`config.mk`:
```
export PLATFORM = ihp-sg13g2
export DESIGN_NAME = muldiv_unit
export DESIGN_NICKNAME = d
export VERILOG_FILES = /design/src/rtl/muldiv_unit.sv
export SDC_FILE = /design/constraint.sdc
export NUM_CORES = 1
export LEC_CHECK = 0
export BUFFER_PORTS_ARGS = -buffer_cell sg13g2_buf_2
export CAP_MARGIN = 20
export CORE_ASPECT_RATIO = 0.9
export CORE_MARGIN = 22
export CORE_UTILIZATION = 55
export CTS_BUF_LIST = sg13g2_buf_16
export CTS_CLUSTER_SIZE = 8
export DETAILED_ROUTE_END_ITERATION = 10
export GPL_ROUTABILITY_DRIVEN = 0
export GPL_TIMING_DRIVEN = 0
export PLACE_DENSITY = 0.8
export SLEW_MARGIN = 20
export SYNTH_ARGS = -nofsm -noshare
export SYNTH_HDL_FRONTEND = slang
export SYNTH_SLANG_ARGS = --single-unit
export TNS_END_PERCENT = 20
```
`constraint.sdc`:
```
create_clock -name CLK -period 3 [get_ports CLK]
set_input_delay 0.6 -clock CLK [delete_from_list [all_inputs] [get_ports CLK]]
set_output_delay 0.6 -clock CLK [all_outputs]
set_load 0.1 [all_outputs]
```
`src/rtl/muldiv_unit.sv`:
```
// Iterative HI/LO multiply/divide engine with pipeline interlock.
// Optional Cancel port when MULDIV_CANCEL_EN is defined.
module muldiv_unit #(
  parameter int WIDTH = 32
) (
  input  logic             CLK,
  input  logic             RST,
  input  logic             Start,
  input  logic [2:0]       Op,
  input  logic [WIDTH-1:0] A,
  input  logic [WIDTH-1:0] B,
  input  logic             RdReq,
  output logic [WIDTH-1:0] HI,
  output logic [WIDTH-1:0] LO,
  output logic             Busy,
  output logic             Done,
  output logic             Stall
`ifdef MULDIV_CANCEL_EN
  ,
  input  logic             Cancel
`endif
);

  localparam int CW = $clog2(WIDTH);
  localparam int W2 = 2 * WIDTH;

  typedef enum logic [1:0] {
    IDLE = 2'd0,
    CALC = 2'd1,
    FIX  = 2'd2
  } state_t;

  state_t state, state_n;

  logic [CW-1:0]    cnt;
  logic [W2-1:0]    acc;
  logic [W2-1:0]    acc_step;
  logic [W2-1:0]    prod_fix;
  logic [WIDTH-1:0] m;
  logic [WIDTH-1:0] a_raw;
  logic [WIDTH-1:0] a_mag;
  logic [WIDTH-1:0] b_mag;
  logic [WIDTH-1:0] q_fix;
  logic [WIDTH-1:0] r_fix;
  logic [WIDTH:0]   mul_sum;
  logic [WIDTH:0]   div_sh;
  logic [WIDTH:0]   div_diff;
  logic             div_take;
  logic             is_div;
  logic             neg_res;
  logic             neg_rem;
  logic             dz;
  logic             sgn;
  logic             cancel;
  logic             accept;
  logic             start_md;
  logic             start_mthi;
  logic             start_mtlo;

`ifdef MULDIV_CANCEL_EN
  assign cancel = Cancel;
`else
  assign cancel = 1'b0;
`endif

  always_ff @(posedge CLK) begin
    if (RST) state <= IDLE;
    else     state <= state_n;
  end

  always_comb begin
    state_n = state;
    if (cancel) begin
      state_n = IDLE;
    end else begin
      case (state)
        IDLE:    if (start_md) state_n = CALC;
        CALC:    if (cnt == '0) state_n = FIX;
        FIX:     state_n = IDLE;
        default: state_n = IDLE;
      endcase
    end
  end

  always_comb begin
    Busy       = (state != IDLE);
    Stall      = Busy & (Start | RdReq);
    accept     = Start & ~Busy & ~cancel;
    start_md   = accept & ~Op[2];
    start_mthi = accept & (Op == 3'd4);
    start_mtlo = accept & (Op == 3'd5);
  end

  // Signed ops (MULT/DIV) have Op[0]=0; work on magnitudes.
  always_comb begin
    sgn   = ~Op[0];
    a_mag = (sgn & A[WIDTH-1]) ? -A : A;
    b_mag = (sgn & B[WIDTH-1]) ? -B : B;
  end

  always_comb begin
    mul_sum  = {1'b0, acc[W2-1:WIDTH]}
             + (acc[0] ? {1'b0, m} : '0);
    div_sh   = {acc[W2-1:WIDTH], acc[WIDTH-1]};
    div_diff = div_sh - {1'b0, m};
    div_take = div_sh[WIDTH] | ~div_diff[WIDTH];
    if (is_div) begin
      if (div_take)
        acc_step = {div_diff[WIDTH-1:0],
                    acc[WIDTH-2:0], 1'b1};
      else
        acc_step = {div_sh[WIDTH-1:0],
                    acc[WIDTH-2:0], 1'b0};
    end else begin
      acc_step = {mul_sum, acc[WIDTH-1:1]};
    end
    prod_fix = neg_res ? -acc : acc;
    q_fix    = neg_res ? -acc[WIDTH-1:0]
                       : acc[WIDTH-1:0];
    r_fix    = neg_rem ? -acc[W2-1:WIDTH]
                       : acc[W2-1:WIDTH];
  end

  always_ff @(posedge CLK) begin
    if (RST) begin
      HI      <= '0;
      LO      <= '0;
      Done    <= 1'b0;
      cnt     <= '0;
      acc     <= '0;
      m       <= '0;
      a_raw   <= '0;
      is_div  <= 1'b0;
      neg_res <= 1'b0;
      neg_rem <= 1'b0;
      dz      <= 1'b0;
    end else begin
      Done <= (state == FIX) & ~cancel;
      if (!cancel) begin
        if (start_md) begin
          is_div  <= Op[1];
          a_raw   <= A;
          cnt     <= CW'(WIDTH - 1);
          neg_res <= sgn & (A[WIDTH-1] ^ B[WIDTH-1]);
          neg_rem <= sgn & A[WIDTH-1];
          dz      <= Op[1] & (B == '0);
          // mul: acc low = multiplier; div: acc low = dividend
          acc     <= {{WIDTH{1'b0}}, Op[1] ? a_mag : b_mag};
          m       <= Op[1] ? b_mag : a_mag;
        end
        if (start_mthi) HI <= A;
        if (start_mtlo) LO <= A;
        if (state == CALC) begin
          acc <= acc_step;
          cnt <= cnt - CW'(1);
        end
        if (state == FIX) begin
          if (is_div && dz) begin
            LO <= '1;
            HI <= a_raw;
          end else if (is_div) begin
            LO <= q_fix;
            HI <= r_fix;
          end else begin
            HI <= prod_fix[W2-1:WIDTH];
            LO <= prod_fix[WIDTH-1:0];
          end
        end
      end
    end
  end

endmodule
```
==> results_dict.tcl, run 1 <==
set metrics [dict create \
    syn_to_final_growth_pct 18.5 \
    synth_cell_types 38 \
    cts_buffers 31 \
    hp-class "flop to flop" \
    die-area_sq_um 82900 \
    crit_fanout 7 \
    hold_buffers 0 \
    crit_type "flop to flop" \
    ant_nets 0 \
    fin_crit_sh_pct 99.6 \
    seq_power_share_pct 47.8 \
    drt_first_pass_iters 5 \
    hold_path_depth 2 \
    dieWidth_um 301 \
    antenna_found_initial 0 \
    h-tree-depth 2 \
    cts-root-buf "buf_16" \
    diodes 0 \
    clock_latency_ns 0.26 \
    cp.arrival_ns 3.12 \
    tritoncts "done" \
    outcome "complete, no violations" \
    grt_overflow 0 \
    ys_seq_area_share_pct 30.5 \
    dp_hpwl_mm 87.2 \
    timing.setup.tns_ns 0 \
    syn_inst 2599 \
    post-route-min-period_ns 2.99 \
    totalWireLength_mm 106 \
    cts.sinks 204 \
    syn_avg_cell_area_sq_um 12.6 \
    pwr-share-comb_pct 21.6 \
    power_switching_mw 2.10 \
    start_kind "flop" \
    timing.hold.ws_ns 0.298 \
    remaining_drc_errors 0 \
    r2r_slack_ns 0.01 \
    vias_per_cell 6.91 \
    r2r-start "acc[0]" \
    hold_viol 0 \
    fin_nets 3242 \
    num_rows 61 \
    p_leak_nw 1480 \
    ys.flop_type "dfrbpq_1" \
    die_y_um 275 \
    maxSlewViolCount 0 \
    rr_worst_depth 19 \
    clock-skew-final_ns 0.0126 \
    grt_max_degree 9 \
    multi_input_area_sq_um 19400 \
    grt_pass1_wl_mm 153 \
    critPathRequiredTime_ns 3.13 \
    first_iter_violations 2251 \
    initial_core_util_pct 55.3 \
    drv_fanout 0 \
    min_from "a_raw[4]" \
    synth-seq-cells 204 \
    detail_route.wl_per_cell_um 33.4 \
    final-seq-area_sq_um 10000 \
    final_cell_mix "buf_1 (470), nand2_1 (287), nor2_1 (279)" \
    clkPwrFrac_pct 30.6 \
    grt_use_total_pct 16.2 \
    nFillCells 3119 \
    timing.rr.end "HI[4]" \
    final_common_cell "buf_1" \
    core-area_sq_um 59200 \
    setup_viol 0 \
    power.switching_fraction_pct 25.6 \
    io_buffer_count 106 \
    vdd_drop_max_mv 4.98 \
    dr_total_vias 21900 \
    tap_cells 0 \
    rsz0062_at_grt "true" \
    internal-power_mw 6.08 \
    slew-limit-headroom_pct 82.7 \
    final_layout_size_suffix_gt1_share_pct 8.86 \
    hold_end "a_raw[4]" \
    grt_pass1_vias 20200 \
    p_per_area_nw_per_um2 211 \
    drv_cap 0 \
    clkSlewWorstSetupHoldPaths_ns 0.03 \
    worst_slew_pin_slew_ns 0.435 \
    io_pins 138 \
    ys_warn_count 1 \
    fmax_ghz 0.335 \
    netlist_area_sq_um 32700 \
    clk_path_buf_depth 3 \
    cp-end-kind "flop" \
]
## routing by layer
metal | vias up | track usage [%] | wire (um)
Metal5 | - | 0.400 | 1590
Metal4 | 131 | 2.77 | 15400
Metal3 | 1957 | 25.1 | 44700
Metal2 | 9903 | 38.1 | 44100
Metal1 | 9921 | - | -
## critical path: stages, from the launching register on
cell      delay [ns]
dfrbpq_1        0.18
buf_8           0.09
nor4_2          0.27
nand4_1         0.25
nor4_2          0.25
nand4_1         0.20
or3_1           0.17
buf_4           0.09
nand3b_1        0.12
buf_4           0.12
o21ai_1         0.14
buf_2           0.13
buf_1           0.08
nand2_2         0.09
nor3_1          0.13
nor2_1          0.07
xnor2_1         0.13
a21oi_1         0.11
a221oi_1        0.18
nor2_1          0.05
## layout make-up
type,count,share of cell area [%]
buffer,330,7.23
clock buffer,33,3.86
clock inverter,1,0.0281
inverter,97,1.40
multi-input combinational,1955,50.1
sequential,204,25.8
tie,204,3.82
timing repair buffer,348,7.72
## metrics by stage
stage          instance area [sq um]  instances  total power [mW]  worst slack [ns]  utilization, %
2_1_floorplan                  34200       2802              5.01             0.427               -
3_3_place_gp                   35200       2908              5.42           -0.0240            59.4
3_5_place_dp                   36500       3100              5.54            -0.798            61.7
4_1_cts                        38400       3156              8.05           -0.0427            64.9
5_1_grt                        38800       3172              8.38            -0.117            65.5
6_report                       38800       3172              8.18            0.0107            65.5
## worst max path at each step
| stage | to | from | cells after the start | slack, ns |
|---|---|---|---|---|
| 2_1_floorplan | acc[31] | A[0] | 16 | 0.43 |
| 3_3_place_gp | acc[34] | acc[33] | 21 | -0.02 |
| 3_5_place_dp | acc[34] | acc[0] | 19 | -0.80 |
| 4_1_cts | acc[57] | m[4] | 31 | -0.04 |
| 5_1_grt | HI[31] | acc[0] | 18 | -0.12 |
| 6_report | HI[4] | acc[0] | 19 | 0.01 |
## synth_stat cells (7+ instances only)
master | instances | share of area [%]
xnor2_1 | 168 | 7.5
buf_4 | 24 | 1.1
and2_1 | 46 | 1.3
a221oi_1 | 102 | 4.5
xor2_1 | 61 | 2.7
a22oi_1 | 71 | 2.4
or2_1 | 26 | 0.72
nand4_1 | 29 | 0.97
buf_2 | 41 | 1.1
nand2_1 | 289 | 6.4
inv_1 | 96 | 1.6
or4_1 | 15 | 0.67
o21ai_1 | 255 | 7.1
a21oi_1 | 259 | 7.2
dfrbpq_1 | 204 | 31
nand3_1 | 45 | 1.2
nor4_1 | 25 | 0.83
a21o_1 | 24 | 0.93
nor2b_1 | 38 | 1.1
nand2b_1 | 69 | 1.9
nand3b_1 | 7 | 0.27
nor3_1 | 85 | 2.4
mux2_1 | 21 | 1.2
buf_1 | 267 | 5.9
and3_1 | 9 | 0.35
nor2_1 | 280 | 6.2
or3_1 | 10 | 0.39
## power groups by stage
stage | combinational (mW) | sequential, mW | clock, mW
final | 1.77 | 3.91 | 2.50
after global routing | 1.88 | 3.92 | 2.58
after CTS | 1.67 | 3.90 | 2.47
after detailed placement | 1.61 | 3.94 | 0
after global placement | 1.49 | 3.93 | 0
after floorplan | 0.973 | 4.04 | 0
## logic make-up after synthesis
logic type      count (synthesis)  synth area share [%]
compound gates                716                  22.3
simple gates                  989                  25.5
xor+xnor                      229                  10.2
mux                            21                  1.16
flops                         204                  30.5
buf+inv                       439                  10.4
other cells                     1                0.0222
## registers in the layout, indices dropped and copies added, names as in the netlist
name	count
Done	1
HI	32
LO	32
a_raw	32
acc	64
cnt	5
dz	1
is_div	1
m	32
neg_rem	1
neg_res	1
state	2
## what timing repair did
item	4_1_cts	5_1_grt
setup buffers	23	31
pin swaps	15	27
gates resized for setup	44	44
endpoints found under the hold margin	0	0
setup endpoints to repair	45	55
(Power assumes the default switching activity.)
==> run 2, diff against run 1 <==
--- a/config.mk
+++ b/config.mk
@@ -10,7 +10,7 @@
 export CORE_ASPECT_RATIO = 0.9
 export CORE_MARGIN = 22
 export CORE_UTILIZATION = 55
-export CTS_BUF_LIST = sg13g2_buf_16
+export CTS_BUF_LIST = sg13g2_buf_8
 export CTS_CLUSTER_SIZE = 8
 export DETAILED_ROUTE_END_ITERATION = 10
 export GPL_ROUTABILITY_DRIVEN = 0
==> run 2 against run 1 <==
Net effect:
- sequential share of layout area increased by 0.52 points
- core utilization decreased by 1.3 points
- non-clock buffer count fell by 3
- largest power group unchanged
==> results_dict.tcl, run 2 (synthesized netlist as in run 1, its figures left out) <==
set metrics [dict create \
    start_kind "flop" \
    cts_buffers 31 \
    drt_first_pass_iters 5 \
    num_rows 61 \
    crit_fanout 7 \
    worst_slew_pin_slew_ns 0.441 \
    clkPwrFrac_pct 21.8 \
    cts.sinks 204 \
    post-route-min-period_ns 2.96 \
    tritoncts "done" \
    fmax_ghz 0.337 \
    grt_use_total_pct 16.1 \
    outcome "complete, no violations" \
    internal-power_mw 5.28 \
    largest_register "acc" \
    remaining_drc_errors 0 \
    setup_viol 0 \
    io_buffer_count 106 \
    final_layout_size_suffix_gt1_share_pct 8.86 \
    syn_to_final_growth_pct 16.1 \
    finalPower_mw 7.23 \
    place_inst 3100 \
    rsz0062_at_grt "true" \
    die-area_sq_um 82900 \
    p_per_area_nw_per_um2 190 \
    fin_nets 3239 \
    die_y_um 275 \
    power.switching_fraction_pct 27.0 \
    hold_viol 0 \
    p_leak_nw 1500 \
    drv_cap 0 \
    io_pins 138 \
    grt_pass1_wl_mm 152 \
    initial_core_util_pct 55.3 \
    vias_per_cell 6.84 \
    vdd_drop_max_mv 6.20 \
    pwr-share-comb_pct 24.3 \
    crit_type "flop to flop" \
    drv_fanout 0 \
    antenna_found_initial 0 \
    h-tree-depth 2 \
    diodes 0 \
    dp_hpwl_mm 87.2 \
    grt_pass1_vias 20200 \
    first_iter_violations 2306 \
    final_common_cell "buf_1" \
    grt_max_degree 9 \
    clock-skew-final_ns 0.0228 \
    seq_power_share_pct 54.0 \
    clock_latency_ns 0.30 \
    grt_overflow 0 \
    fin_crit_sh_pct 98.8 \
    core-area_sq_um 59200 \
    clk_path_buf_depth 3 \
    slew-limit-headroom_pct 82.4 \
    fin_cells 3172 \
    dieWidth_um 301 \
    dr_total_vias 21700 \
    final_cell_mix "buf_1 (468), nand2_1 (287), nor2_1 (279)" \
    cp.arrival_ns 3.13 \
    cp-end-kind "flop" \
    critPathRequiredTime_ns 3.17 \
    maxSlewViolCount 0 \
    hp-class "flop to flop" \
    totalWireLength_mm 105 \
    largest_reg_flops 64 \
    power_switching_mw 1.95 \
    ant_nets 0 \
    clkSlewWorstSetupHoldPaths_ns 0.04 \
    tap_cells 0 \
    detail_route.wl_per_cell_um 33.1 \
    cts-root-buf "buf_8" \
    timing.hold.ws_ns 0.300 \
]
## run 2: cell count changes in the layout (fill, tap and decap cells not counted), moves of 2 or more
cell      delta
nand2b_1     -2
buf_1        -2
nand2b_2     +2
dfrbpq_1     +2
inv_2        +2
buf_16      -34
inv_1        +2
dfrbpq_2     -2
buf_8       +32
## run 2: cell type report
cell class              instances  area, sq um
repair buffers                343         2930
plain buffers                 332         2790
multi-input cells            1955        19400
flip-flops and latches        204        10000
clock buffers                  33          778
fillers                      3208        21200
clock inverters                 4         21.8
inverters                      97          546
tie cells                     204         1480
## run 2: worst paths after layout
path,start,endpoint,slack [ns],depth (start not counted)
worst max-delay path,acc[0],HI[16],0.04,19
worst max register to register,acc[0],HI[16],0.04,19
worst min-delay path,a_raw[11],a_raw[11],0.30,2
worst min register to register,a_raw[11],a_raw[11],0.30,2
## run 2: worst max-delay path, stage by stage, from the launching register on
cell and delay [ns]:
dfrbpq_1 0.18, buf_8 0.10, nor4_2 0.24, nand4_1 0.24, nor4_2 0.26, nand4_1 0.20, or3_1 0.17, buf_4 0.09
nand3b_1 0.11, buf_4 0.11, o21ai_1 0.13, buf_2 0.13, nor2b_2 0.15, and2_1 0.13, buf_8 0.08, nor2_1 0.04
xnor2_1 0.16, a21oi_1 0.12, a21oi_1 0.11, a21oi_2 0.07
## run 2: timing repair
action                     4_1_cts  5_1_grt
setup buffers                   23       26
gates resized for setup         45       42
pin swaps                       16       29
setup endpoints to repair       48       57
hold buffers                     0        0
## run 2: per-layer routing
| metal | global-route usage, % | vias up | wire length, um |
|---|---|---|---|
| Metal4 | 2.66 | 108 | 15200 |
| Metal1 | - | 9925 | - |
| Metal2 | 37.8 | 9818 | 43600 |
| Metal3 | 24.8 | 1858 | 44500 |
| Metal5 | 0.637 | - | 1630 |
## run 2: per-stage QoR
stage / setup TNS (ns) / setup slack (ns) / utilization, % / area [sq um]
3_5_place_dp: -21.24 / -0.798 / 61.7 / 36500
3_3_place_gp: -0.0335 / -0.0240 / 59.4 / 35200
6_report: 0 / 0.0357 / 64.1 / 38000
2_1_floorplan: 0 / 0.427 / - / 34200
5_1_grt: -0.901 / -0.0747 / 64.1 / 38000
4_1_cts: -0.0315 / -0.0315 / 63.7 / 37700
## run 2: power by group through the flow
stage	clock network [mW]	logic, mW	registers, mW
finish	1.57	1.75	3.90
detailed placement	0	1.61	3.94
global route	1.65	1.86	3.90
CTS	1.55	1.67	3.90
floorplan	0	0.973	4.04
global placement	0	1.49	3.93
==> run 3, diff against run 2 <==
--- a/config.mk
+++ b/config.mk
@@ -16,6 +16,7 @@
 export GPL_ROUTABILITY_DRIVEN = 0
 export GPL_TIMING_DRIVEN = 0
 export PLACE_DENSITY = 0.8
+export RECOVER_POWER = 25
 export SLEW_MARGIN = 20
 export SYNTH_ARGS = -nofsm -noshare
 export SYNTH_HDL_FRONTEND = slang
==> run 3 against run 2 <==
Net effect:
- die area unchanged
- setup slack about the same
- global-route usage did not move
- cell area shrank 0.31%
- maximum frequency about the same
- core utilization fell by 0.20 points
- combinational power about the same
- largest cell class unchanged
==> results_dict.tcl, run 3 (synthesized netlist as in run 1, its figures left out) <==
set metrics [dict create \
    cts_buffers 31 \
    grt_max_degree 9 \
    crit_fanout 7 \
    io_pins 138 \
    cp-end-kind "flop" \
    p_per_area_nw_per_um2 191 \
    rsz0062_at_grt "true" \
    grt_pass1_vias 20200 \
    nFillCells 3255 \
    final_common_cell "buf_1" \
    path_cells "buf_8 -> nor4_2 -> nand4_1 -> nor4_2 -> nand4_1 -> or3_1 -> buf_4 -> nand3b_1 -> buf_4 -> o21ai_1 -> buf_2 -> buf_1 -> nand2_2 -> nor3_1 -> nor2_1 -> xnor2_1 -> a21oi_1 -> a221oi_1 -> nor2_1" \
    remaining_drc_errors 0 \
    drv_fanout 0 \
    placed_area_sq_um 36500 \
    h-tree-depth 2 \
    maxSlewViolCount 0 \
    final-seq-area_sq_um 10000 \
    die_y_um 275 \
    slew-limit-headroom_pct 82.5 \
    final_cell_mix "buf_1 (532), nand2_1 (287), nor2_1 (279)" \
    drt_first_pass_iters 5 \
    grt_pass1_wl_mm 152 \
    crit_buf_inv 5 \
    place_inst 3100 \
    tap_cells 0 \
    core-area_sq_um 59200 \
    detail_route.wl_per_cell_um 33.1 \
    clock-skew-final_ns 0.0269 \
    fin_nets 3239 \
    num_rows 61 \
    io_buffer_count 106 \
    antenna_found_initial 0 \
    die-area_sq_um 82900 \
    slowest_stage "nor4_2" \
    grt_overflow 0 \
    cts-root-buf "buf_8" \
    multi_input_area_sq_um 19400 \
    first_iter_violations 2316 \
    grt_use_total_pct 16.1 \
    dr_total_vias 21700 \
    clkSlewWorstSetupHoldPaths_ns 0.04 \
    worst_slew_pin_slew_ns 0.439 \
    hold_viol 0 \
    ant_nets 0 \
    totalWireLength_mm 105 \
    cp.arrival_ns 3.13 \
    drv_cap 0 \
    cts.sinks 204 \
    initial_core_util_pct 55.3 \
    timing.hold.ws_ns 0.300 \
    cp_top_family "simple AND/OR/NAND/NOR gates" \
    clk_path_buf_depth 3 \
    fin_crit_sh_pct 98.8 \
    p_leak_nw 1490 \
    setup_viol 0 \
    dieWidth_um 301 \
    vdd_drop_max_mv 6.20 \
    largest_reg_flops 64 \
    finalPower_mw 7.23 \
    vias_per_cell 6.84 \
    outcome "complete, no violations" \
    clock_latency_ns 0.31 \
    crit_type "flop to flop" \
    final_layout_size_suffix_gt1_share_pct 6.84 \
    fmax_ghz 0.337 \
    syn_to_final_growth_pct 15.7 \
    max_stage_delay_ns 0.25 \
    fin_area_sq_um 37900 \
    fin_cells 3172 \
    dp_hpwl_mm 87.2 \
    critPathRequiredTime_ns 3.16 \
    hp-class "flop to flop" \
    diodes 0 \
    tritoncts "done" \
    start_kind "flop" \
    final_core_util_pct 63.9 \
    post-route-min-period_ns 2.96 \
    largest_register "acc" \
]
[run 3: cell types whose count changed in the layout (fill, tap and decap cells not counted)]
cell,change
buf_2,-64
buf_1,+64
[run 3: worst paths after layout]
check                               start         to  depth (start not counted)  slack [ns]
worst max-delay path               acc[0]      HI[4]                         19        0.04
worst min-delay path            a_raw[11]  a_raw[11]                          2        0.30
worst max register to register     acc[0]      HI[4]                         19        0.04
worst min register to register  a_raw[11]  a_raw[11]                          2        0.30
[run 3: worst register-to-register path, stage delays in order, from the launching register on]
cell	delay, ns
dfrbpq_1	0.18
buf_8	0.10
nor4_2	0.25
nand4_1	0.25
nor4_2	0.25
nand4_1	0.20
or3_1	0.17
buf_4	0.09
nand3b_1	0.11
buf_4	0.11
o21ai_1	0.14
buf_2	0.13
buf_1	0.08
nand2_2	0.09
nor3_1	0.14
nor2_1	0.07
xnor2_1	0.12
a21oi_1	0.12
a221oi_1	0.18
nor2_1	0.05
[run 3: layout make-up]
| cell class | instances | share of cell area, % |
|---|---|---|
| Buffer | 332 | 7.37 |
| Inverter | 97 | 1.44 |
| Sequential cell | 204 | 26.4 |
| Clock buffer | 33 | 2.06 |
| Tie cell | 204 | 3.91 |
| Multi-Input combinational cell | 1955 | 51.3 |
| Clock inverter | 4 | 0.0575 |
| Timing Repair Buffer | 343 | 7.43 |
[run 3: power by group]
part / switching, mW / internal [mW] / total [mW]
clock: 0.767 / 0.814 / 1.58
combinational: 1.15 / 0.594 / 1.75
sequential: 0.0400 / 3.86 / 3.90
total: 1.96 / 5.27 / 7.23
[run 3: per-layer routing]
layer | track usage [%] | up-vias | routed length, um
Metal5 | 0.637 | - | 1800
Metal4 | 2.66 | 107 | 15100
Metal3 | 24.8 | 1852 | 44200
Metal2 | 37.8 | 9817 | 43900
Metal1 | - | 9931 | -
[run 3: through the flow]
step	TNS [ns]	setup slack [ns]
6_report	0	0.0360
3_5_place_dp	-21.24	-0.798
5_1_grt	-0.901	-0.0747
2_1_floorplan	0	0.427
3_3_place_gp	-0.0335	-0.0240
4_1_cts	-0.0315	-0.0315
[run 3: timing repair]
item / 4_1_cts / 5_1_grt
pin swaps: 16 / 29
hold buffers: 0 / 0
setup buffers: 23 / 26
setup endpoints to repair: 48 / 57
resized for setup: 45 / 42
